===== config.mk =====
export PLATFORM = ihp-sg13g2
export DESIGN_NAME = instr_fetch_unit
export DESIGN_NICKNAME = d
export VERILOG_FILES = /design/src/rtl/instr_fetch_unit.sv
export SDC_FILE = /design/constraint.sdc
export NUM_CORES = 1
export LEC_CHECK = 0
export BUFFER_PORTS_ARGS = -buffer_cell sg13g2_buf_2
export CAP_MARGIN = 20
export CORE_UTILIZATION = 58
export DETAILED_ROUTE_END_ITERATION = 16
export GPL_ROUTABILITY_DRIVEN = 0
export HOLD_SLACK_MARGIN = 0.1
export PLACE_DENSITY = 0.88
export SYNTH_ARGS = -nofsm -noshare
export SYNTH_HDL_FRONTEND = slang
export SYNTH_SLANG_ARGS = --single-unit

===== constraint.sdc =====
create_clock -name clk -period 1.9 [get_ports clk]
set_clock_uncertainty 0.15 [all_clocks]
set_input_delay 0.19 -clock clk [delete_from_list [all_inputs] [get_ports clk]]
set_output_delay 0.19 -clock clk [all_outputs]
set_load 0.02 [all_outputs]

===== src/rtl/instr_fetch_unit.sv =====
// Instruction fetch stage: owns the PC, issues word reads to instruction memory
// and buffers returned words with their PCs in a prefetch FIFO for decode.
//
// state | meaning
// BOOT  | out of reset, no requests yet
// RUN   | fetching, one request per cycle while FIFO space allows
// HALT  | EBREAK delivered, fetch stopped until a redirect
module instr_fetch_unit #(
  parameter logic [31:0] RESET_PC   = 32'h0000_0000,
  parameter int          FIFO_DEPTH = 4
) (
  input  logic        clk,
  input  logic        rst,
  output logic [31:0] imem_addr,
  output logic        imem_ren,
  input  logic [31:0] imem_rdata,
  input  logic        redirect_valid,
  input  logic [31:0] redirect_pc,
  output logic        fetch_valid,
  output logic [31:0] fetch_instr,
  output logic [31:0] fetch_pc,
  input  logic        fetch_ready
);

  localparam int          AW     = (FIFO_DEPTH > 1) ? $clog2(FIFO_DEPTH) : 1;
  localparam int          CW     = AW + 1;
  localparam logic [31:0] EBREAK = 32'h0010_0073;

  typedef enum logic [1:0] {BOOT, RUN, HALT} state_t;

  state_t        state_q, state_d;
  logic [31:0]   pc_q, pc_d;
  logic [31:0]   req_pc_q, req_pc_d;
  logic          inflight_q, inflight_d;
  logic [CW-1:0] count_q, count_d;
  logic [AW-1:0] rd_ptr_q, rd_ptr_d;
  logic [AW-1:0] wr_ptr_q, wr_ptr_d;

  logic [31:0]   fifo_instr_q [FIFO_DEPTH];
  logic [31:0]   fifo_pc_q    [FIFO_DEPTH];

  logic          issue;
  logic          push;
  logic          pop;
  logic [CW:0]   occupancy;
  logic          unused_redirect_lsbs;

  assign unused_redirect_lsbs = ^redirect_pc[1:0];

  always_comb begin
    // Space is reserved for the outstanding response, so a push never finds the FIFO full.
    occupancy  = {1'b0, count_q} + {{CW{1'b0}}, inflight_q};
    issue      = (state_q == RUN) && !redirect_valid && (occupancy < (CW+1)'(FIFO_DEPTH));
    push       = inflight_q && (state_q == RUN) && !redirect_valid;
    pop        = (count_q != '0) && fetch_ready;

    state_d    = state_q;
    pc_d       = pc_q;
    req_pc_d   = req_pc_q;
    inflight_d = issue;
    count_d    = count_q;
    rd_ptr_d   = rd_ptr_q;
    wr_ptr_d   = wr_ptr_q;

    if (redirect_valid) begin
      state_d    = RUN;
      pc_d       = {redirect_pc[31:2], 2'b00};
      inflight_d = 1'b0;
      count_d    = '0;
      rd_ptr_d   = '0;
      wr_ptr_d   = '0;
    end else begin
      if (issue) begin
        pc_d     = pc_q + 32'd4;
        req_pc_d = pc_q;
      end
      if (push) wr_ptr_d = wr_ptr_q + AW'(1);
      if (pop)  rd_ptr_d = rd_ptr_q + AW'(1);
      count_d = count_q + CW'(push) - CW'(pop);
      case (state_q)
        BOOT:    state_d = RUN;
        RUN:     if (push && (imem_rdata == EBREAK)) state_d = HALT;
        default: state_d = state_q;
      endcase
    end
  end

  always_ff @(posedge clk or posedge rst) begin
    if (rst) begin
      state_q    <= BOOT;
      pc_q       <= RESET_PC;
      req_pc_q   <= RESET_PC;
      inflight_q <= 1'b0;
      count_q    <= '0;
      rd_ptr_q   <= '0;
      wr_ptr_q   <= '0;
    end else begin
      state_q    <= state_d;
      pc_q       <= pc_d;
      req_pc_q   <= req_pc_d;
      inflight_q <= inflight_d;
      count_q    <= count_d;
      rd_ptr_q   <= rd_ptr_d;
      wr_ptr_q   <= wr_ptr_d;
    end
  end

  always_ff @(posedge clk) begin
    if (push) begin
      fifo_instr_q[wr_ptr_q] <= imem_rdata;
      fifo_pc_q[wr_ptr_q]    <= req_pc_q;
    end
  end

  assign imem_addr   = pc_q;
  assign imem_ren    = issue;
  assign fetch_valid = (count_q != '0);
  assign fetch_instr = fifo_instr_q[rd_ptr_q];
  assign fetch_pc    = fifo_pc_q[rd_ptr_q];

endmodule


==> results of run 1 <==
[per-layer routing]
layer   share of wire (%)  vias up
Metal5                  0        -
Metal4                2.3        2
Metal3                 42      187
Metal2                 56     4345
Metal1                  -     4844
[worst register-to-register path, stage delays in order (launching register included)]
cell and delay, ns:
dfrbpq_1 0.28, nand4_1 0.32, nor2_2 0.21, buf_1 0.18
nand4_1 0.19, o21ai_1 0.15, a21o_1 0.10
[final cells by class]
cell class | instances | area (µm²) | area share [%]
Tie cell | 252 | 1830 | 5.59
Clock buffer | 49 | 2030 | 6.19
Multi-Input combinational cell | 580 | 9640 | 29.4
Inverter | 16 | 88.9 | 0.272
Timing Repair Buffer | 346 | 3570 | 10.9
Sequential cell | 318 | 15600 | 47.6
Clock inverter | 1 | 7.26 | 0.0222
[power breakdown]
group	internal, mW	switching, mW
logic	2.20	1.63
registers	11.0	0.666
clock network	3.40	1.87
[through the flow]
step	cells	hold slack [ns]	area (µm²)	total power, mW
5_1_grt	1562	0.171	32700	21.4
4_1_cts	1562	0.147	32700	20.8
3_3_place_gp	1445	0.126	29600	15.3
3_5_place_dp	1445	0.150	29600	15.4
6_report	1562	0.157	32700	20.7
2_1_floorplan	1246	0.112	27900	14.1
[worst paths after layout]
path,slack (ns),cells past startpoint,to
max in group asynchronous,0.56,5,imem_addr[30]
worst min-delay path,0.16,2,fifo_pc_q[3][30]
min in group asynchronous,0.48,3,imem_addr[3]
worst max register to register,0.21,6,imem_addr[17]
worst min register to register,0.16,2,fifo_pc_q[3][30]
worst max-delay path,0.17,6,imem_ren
[synthesized netlist by cell type (all sizes together)]
master    n
dfrbpq  318
mux2    271
buf      80
mux4     62
nand2    44
o21ai    33
nand3    21
nor2     19
nand4    18
inv      16
nor3     15
nand2b   14
a21oi    12
a22oi    12
nor2b    10
nor4      8
a21o      7
and2      7
nand3b    7
xnor2     7
and3      5
and4      4
or2       2
xor2      2
tiehi     1
tielo     1
[sequential cells by signal, summed over array words and instances, names as in the netlist, 2 cells and up]
name,flops
fifo_instr_q,128
fifo_pc_q,120
imem_addr,30
req_pc_q,30
count_q,3
rd_ptr_q,2
state_q,2
wr_ptr_q,2
[kinds of logic after synthesis]
logic type | Yosys count | share of synthesized area, %
simple gates | 174 | 6.14
xor+xnor | 9 | 0.501
compound gates | 64 | 2.41
buf+inv | 96 | 3.25
flops | 318 | 59.7
mux | 333 | 27.9
other cells | 2 | 0.0557
[repair_timing]
item	4_1_cts	5_1_grt
gates resized for setup	0	2
endpoints found under the setup margin	0	3
hold endpoints to repair	167	0
hold buffers	67	0
setup buffers	0	0
==> results.yml, run 1 <==
sta:
  finalHoldViolCount: 0
  grt_setup_unrepaired: "no"
  finalCritPeriodShare_pct: 91.1
  setup_slack_ns: 0.169
  slew_headroom_pct: 84.1
  max_freq_ghz: 0.578
  tightest_slew_ns: 0.399
  fin_crit_ns: 1.73
  tns_ns: 0
  drv_fanout: 0
  drv_slew: 0
  setup_viol: 0
worst_setup_path:
  crit_fanout: 8
  cpLargestDelayFamily: "buffers and inverters"
  cp.required_ns: 1.56
  cp_slowest_cell: "dfrbpq_1"
  cpMostUsedCell: "buf_2"
  slowest_delay_ns: 0.18
  start_kind: "flip-flop"
  worst-path-buf-inv: 4
  worstPathArrival_ns: 1.39
  crit_chain: "nor2b_2, nand3_1, inv_2, buf_1, buf_2, buf_2"
  startpoint: "state_q[0]"
  endpoint_kind: "output pin"
  critical_path_class: "flip-flop to output pin"
  r2r_start: "imem_addr[2]"
clock_network:
  insertion_delay_ns: 0.30
  cts.path.max_buffers: 3
  numCtsBuffers: 49
  path_clk_slew_ns: 0.03
  cts_tree: "done"
  cts.sinks: 318
  root_buffer: "buf_8"
  h-tree-depth: 3
detailed_routing:
  wire_per_inst_um: 32.3
  wl_metal2_um: 28000
  dr_wl_metal4_um: 1180
  drtPass1Iterations: 4
  wl_metal3_um: 21300
  totalWireLength_um: 50400
  drc: 0
  viasPerCell: 6.00
  ant_nets: 0
  vias: 9378
  drt_iter0_markers: 483
worst_hold_path:
  hp-class: "flip-flop to flip-flop"
  hold_path.startpoint: "fifo_pc_q[3][30]"
placed_design:
  hpwlAfterDp_um: 35900
  post-place-ws_ns: 0.258
  port_buffers: 159
floorplan:
  die_w_um: 247
  rows: 55
  nWellTaps: 0
  initial_utilization_pct: 59.3
  chipHeight_um: 247
  boundaryPins: 166
  die_area_um2: 61000
  coreArea_um2: 44000
finish:
  nFillCells: 1589
  drive_above_1_share_pct: 15.8
  final_core_util_pct: 74.4
  final_cell_mix: "dfrbpq_1, mux2_1, tiehi, buf_2, buf_1"
  areaGrowthSynthToFinish_pct: 25.5
  num_antenna_cells: 0
  fin_nets: 1631
  mostFrequentLayoutCell: "dfrbpq_1"
global_route:
  grt_use_metal3_pct: 16.1
  grt_antenna_before_repair: 0
  top_usage_layer: "Metal2"
  grt_first_pass_wirelength_um: 76800
  grtUsagemetal4_pct: 0.128
  gr-usage-all-layers_pct: 10.8
  use_metal2_pct: 28.2
  grt_pass1_vias: 10100
  grt_max_degree: 9
  grt_overflow_total: 0
yosys:
  yosysSeqAreaShare_pct: 59.7
  netlist_instances: 996
  synth_area_um2: 26100
  yosysWarnings: 1
  synth_area_leaders: "dfrbpq_1, mux2_1, mux4_1"
  yosysTopAreaCell: "dfrbpq_1"
  synth_top_area_share_pct: 59.7
  ys_seq_elements: 318
  syn_avg_cell_area_um2: 26.2
  synth_cell_type_count: 35
power:
  leakage_nw: 994
  p_per_area_nw_per_um2: 634
  vdd_drop_max_uv: 8810
outcome:
  outcome: "completed"
run:
  drv_cap: 0
Power figures use the tool's default switching activity.
==> run 2: changes to the inputs <==
--- a/config.mk
+++ b/config.mk
@@ -7,6 +7,7 @@
 export LEC_CHECK = 0
 export BUFFER_PORTS_ARGS = -buffer_cell sg13g2_buf_2
 export CAP_MARGIN = 20
+export CORE_ASPECT_RATIO = 1.75
 export CORE_UTILIZATION = 58
 export DETAILED_ROUTE_END_ITERATION = 16
 export GPL_ROUTABILITY_DRIVEN = 0
==> results.yml, run 2 (same netlist as run 1, synthesis figures left out) <==
outcome:
  outcome: "completed"
floorplan:
  initial_utilization_pct: 59.1
  nWellTaps: 0
  chipHeight_um: 316
  rows: 73
  boundaryPins: 166
  die_w_um: 195
  coreArea_um2: 44100
  die_area_um2: 61600
detailed_routing:
  wl_metal3_um: 19100
  drt_iter0_markers: 584
  totalWireLength_um: 50400
  vias: 9687
  ant_nets: 0
  drc: 0
  wl_metal2_um: 29200
  viasPerCell: 6.17
  drtPass1Iterations: 4
  dr_wl_metal4_um: 2010
  wire_per_inst_um: 32.1
placed_design:
  hpwlAfterDp_um: 35900
  port_buffers: 159
  placed_area_um2: 29600
sta:
  max_freq_ghz: 0.562
  hold_slack_ns: 0.138
  drv_fanout: 0
  grt_setup_unrepaired: "no"
  setup_viol: 0
  tightest_slew_ns: 0.326
  slew_headroom_pct: 87.0
  fin_crit_ns: 1.78
  tns_ns: 0
  drv_slew: 0
  finalHoldViolCount: 0
  finalCritPeriodShare_pct: 93.7
worst_setup_path:
  critical_path_class: "flip-flop to flip-flop"
  rrSetupSlack_ns: 0.12
  worstPathArrival_ns: 1.81
  cp.required_ns: 1.93
  endpoint_kind: "flip-flop"
  start_kind: "flip-flop"
  crit_fanout: 5
finish:
  multiInputGateArea_um2: 9640
  drive_above_1_share_pct: 15.7
  postLayoutCellArea_um2: 32700
  regMostFlops: "fifo_instr_q"
  reg_top3: "fifo_instr_q: 128 flops, fifo_pc_q: 120 flops"
  register_area_um2: 15600
  num_antenna_cells: 0
  mostFrequentLayoutCell: "dfrbpq_1"
  nFillCells: 1597
  final_cell_mix: "dfrbpq_1, mux2_1, tiehi, buf_2, buf_1"
  largest_register_ffs: 128
  fin_nets: 1638
  areaGrowthSynthToFinish_pct: 25.4
clock_network:
  path_clk_slew_ns: 0.02
  numCtsBuffers: 49
  cts_tree: "done"
  root_buffer: "buf_8"
  insertion_delay_ns: 0.31
  cts.path.max_buffers: 3
  h-tree-depth: 3
  cts.sinks: 318
global_route:
  grt_overflow_total: 0
  gr-usage-all-layers_pct: 10.8
  grt_antenna_before_repair: 0
  grt_max_degree: 9
  grt_first_pass_wirelength_um: 76800
  grt_pass1_vias: 10400
power:
  p_total_mw: 20.7
  switching_share_pct: 19.9
  power_frac_comb_pct: 18.3
  clockPowerShare_pct: 25.4
  power_switching_mw: 4.10
  seqPwrFrac_pct: 56.3
  p_per_area_nw_per_um2: 631
  internal-power_mw: 16.5
  vdd_drop_max_uv: 5310
  leakage_nw: 997
run:
  drv_cap: 0
worst_hold_path:
  hp-class: "flip-flop to flip-flop"
run 2: cell types whose count changed in the layout (fill, tap and decap cells not counted):
cell / change
buf_8: -5
dfrbpq_1: +1
buf_2: +5
buf_1: +8
dlygate4sd3_1: -1
dfrbpq_2: -1
run 2: worst paths after layout:
| check | start | end | depth (start not counted) |
|---|---|---|---|
| setup / recovery | imem_addr[5] | imem_addr[9] | 7 |
| hold / removal | fifo_pc_q[3][25] | fifo_pc_q[3][25] | 2 |
| setup reg to reg | imem_addr[5] | imem_addr[9] | 7 |
| hold reg to reg | fifo_pc_q[3][25] | fifo_pc_q[3][25] | 2 |
| max in group asynchronous | rst | req_pc_q[2] | 4 |
| min in group asynchronous | rst | imem_addr[14] | 2 |
run 2: area by class of cell:
| type | instances | area share [%] |
|---|---|---|
| Sequential cell | 318 | 47.6 |
| Clock buffer | 49 | 6.20 |
| Clock inverter | 1 | 0.0222 |
| Multi-Input combinational cell | 580 | 29.5 |
| Inverter | 16 | 0.272 |
| Tie cell | 252 | 5.59 |
| Timing Repair Buffer | 353 | 10.8 |
run 2: critical path, stage by stage (launching register included):
cell	delay (ns)
dfrbpq_1	0.25
nand4_1	0.24
or2_1	0.22
buf_1	0.17
nor3_1	0.13
a21oi_1	0.06
dlygate4sd3_1	0.40
nand2_1	0.04
run 2: routing by layer:
metal	part of all wire, %	track usage (%)
Metal2	58	30.5
Metal3	38	14.2
Metal4	4.0	0.558
Metal5	0.056	0
run 2: timing repair:
| item | 4_1_cts | 5_1_grt |
|---|---|---|
| resized for setup | 0 | 1 |
| setup buffers | 0 | 0 |
| endpoints found under the hold margin | 162 | 0 |
| hold buffers | 66 | 0 |
| endpoints found under the setup margin | 0 | 1 |
run 2: per-stage QoR:
| step | utilization (%) | std cells | setup slack [ns] |
|---|---|---|---|
| final | 74.2 | 1569 | 0.120 |
| after global routing | 74.2 | 1569 | 0.0161 |
| after CTS | 74.2 | 1569 | 0.126 |
| after detailed placement | 67.1 | 1453 | 0.206 |
| after global placement | 67.1 | 1453 | 0.237 |
| after floorplan | - | 1246 | 0.131 |
run 2: power by group through the flow:
stage	sequential [mW]	clock (mW)	combinational, mW
2_1_floorplan	11.5	0	2.66
3_3_place_gp	11.6	0	3.61
3_5_place_dp	11.7	0	3.68
4_1_cts	11.6	5.28	3.80
5_1_grt	11.7	5.49	4.05
6_report	11.6	5.25	3.78
==> run 3: changes to the inputs <==
--- a/config.mk
+++ b/config.mk
@@ -8,11 +8,13 @@
 export BUFFER_PORTS_ARGS = -buffer_cell sg13g2_buf_2
 export CAP_MARGIN = 20
 export CORE_ASPECT_RATIO = 1.75
-export CORE_UTILIZATION = 58
+export CORE_UTILIZATION = 25
 export DETAILED_ROUTE_END_ITERATION = 16
 export GPL_ROUTABILITY_DRIVEN = 0
 export HOLD_SLACK_MARGIN = 0.1
-export PLACE_DENSITY = 0.88
+export MAX_ROUTING_LAYER = Metal4
+export PLACE_DENSITY = 0.47
+export SETUP_SLACK_MARGIN = 0.02
 export SYNTH_ARGS = -nofsm -noshare
 export SYNTH_HDL_FRONTEND = slang
 export SYNTH_SLANG_ARGS = --single-unit
==> results.yml, run 3 (same netlist as run 1, synthesis figures left out) <==
worst_setup_path:
  startpoint: "rd_ptr_q[0]"
  endpoint_kind: "output pin"
  worstPathArrival_ns: 1.34
  cp_slowest_cell: "mux4_1"
  start_kind: "flip-flop"
  crit_fanout: 8
  cpMostUsedCell: "buf_2"
  critical_path_class: "flip-flop to output pin"
  crit_chain: "buf_4, buf_2, mux4_1, buf_2"
  cp.required_ns: 1.56
  slowest_delay_ns: 0.32
  r2r_start: "inflight_q"
detailed_routing:
  drc: 0
  totalWireLength_um: 55600
  drtPass1Iterations: 4
  vias: 9185
  ant_nets: 0
  wire_per_inst_um: 35.4
  viasPerCell: 5.84
  drt_iter0_markers: 347
finish:
  final_cell_mix: "dfrbpq_1, mux2_1, tiehi, buf_2, buf_1"
  drive_above_1_share_pct: 16.7
  fin_nets: 1640
  mostFrequentLayoutCell: "dfrbpq_1"
  reg_top3: "fifo_instr_q: 128 flops, fifo_pc_q: 120 flops"
  regMostFlops: "fifo_instr_q"
  areaGrowthSynthToFinish_pct: 26.6
  largest_register_ffs: 128
global_route:
  grt_max_degree: 9
  grt_pass1_vias: 10400
  grt_antenna_before_repair: 1
  gr-usage-all-layers_pct: 7.75
  grt_first_pass_wirelength_um: 81800
  grt_overflow_total: 0
power:
  leakage_nw: 4620
  p_per_area_nw_per_um2: 642
  vdd_drop_max_uv: 6180
  p_total_mw: 21.2
floorplan:
  nWellTaps: 0
  die_area_um2: 129000
  chipHeight_um: 462
  rows: 112
  initial_utilization_pct: 25.3
  die_w_um: 279
  boundaryPins: 166
  coreArea_um2: 103000
sta:
  tightest_slew_ns: 0.380
  setup_viol: 0
  drv_fanout: 0
  tns_ns: 0
  grt_setup_unrepaired: "no"
  finalHoldViolCount: 0
  finalCritPeriodShare_pct: 88.4
  max_freq_ghz: 0.596
  slew_headroom_pct: 84.8
  fin_crit_ns: 1.68
  hold_slack_ns: 0.137
  drv_slew: 0
  setup_slack_ns: 0.221
outcome:
  outcome: "completed"
worst_hold_path:
  hp-class: "input port to flip-flop"
  hold_path.startpoint: "redirect_valid"
run:
  drv_cap: 0
clock_network:
  numCtsBuffers: 49
  cts.path.max_buffers: 3
  root_buffer: "buf_16"
  post-cts-setup-buffers: 0
  path_clk_slew_ns: 0.03
  insertion_delay_ns: 0.27
  cts_tree: "done"
  cts.sinks: 318
  h-tree-depth: 3
placed_design:
  hpwlAfterDp_um: 42300
  post-place-ws_ns: 0.194
  port_buffers: 159
-- run 3: cell count changes in the layout (fill, tap and decap cells not counted) --
cell,delta
buf_1,-12
buf_4,+10
buf_16,+9
buf_8,-7
buf_2,+5
dlygate4sd3_1,-3
antennanp,+1
-- run 3: report_power, final --
part | internal, mW | total, mW | switching (mW)
logic | 2.18 | 3.83 | 1.65
clock network | 3.76 | 5.80 | 2.03
registers | 11.0 | 11.6 | 0.594
total | 16.9 | 21.2 | 4.28
-- run 3: area by class of cell --
type | instances | area (µm²)
clock inverter | 1 | 7.26
sequential | 318 | 15600
timing repair buffer | 355 | 3640
tie | 252 | 1830
inverter | 16 | 88.9
antenna | 1 | 5.44
clock buffer | 49 | 2220
multi-input combinational | 580 | 9640
fill | 6517 | 70200
-- run 3: metrics by stage --
| stage | area, µm² | utilization, % | std cells |
|---|---|---|---|
| 2_1_floorplan | 27900 | - | 1246 |
| 3_3_place_gp | 29700 | 28.8 | 1458 |
| 3_5_place_dp | 29700 | 28.8 | 1458 |
| 4_1_cts | 33000 | 32.0 | 1571 |
| 5_1_grt | 33000 | 32.0 | 1572 |
| 6_report | 33000 | 32.0 | 1572 |
-- run 3: worst paths after layout --
path,end,slack (ns),cells past startpoint
min,inflight_q,0.14,4
min in group asynchronous,req_pc_q[5],0.29,3
max reg2reg,fifo_pc_q[3][10],0.27,6
max,fetch_instr[31],0.22,4
max in group asynchronous,req_pc_q[7],0.95,4
min reg2reg,fifo_pc_q[3][30],0.15,2
-- run 3: metal layers --
layer	wire length (µm)	track usage (%)	up-vias	share of wire, %
Metal3	23800	8.75	25	43
Metal2	31700	14.3	4280	57
Metal4	157	0	0	0.28
Metal5	0	-	-	0
Metal1	-	-	4880	-
-- run 3: critical path, delay by kind of cell, from the launching register on --
family	cells	cell delay (ns)
DFF	1	0.20
buffers and inverters	3	0.54
muxes	1	0.32
-- run 3: what timing repair did --
action / in CTS / in global routing
hold buffers: 63 / 0
gates resized for setup: 0 / 1
endpoints found under the hold margin: 164 / 0
setup endpoints to repair: 0 / 1
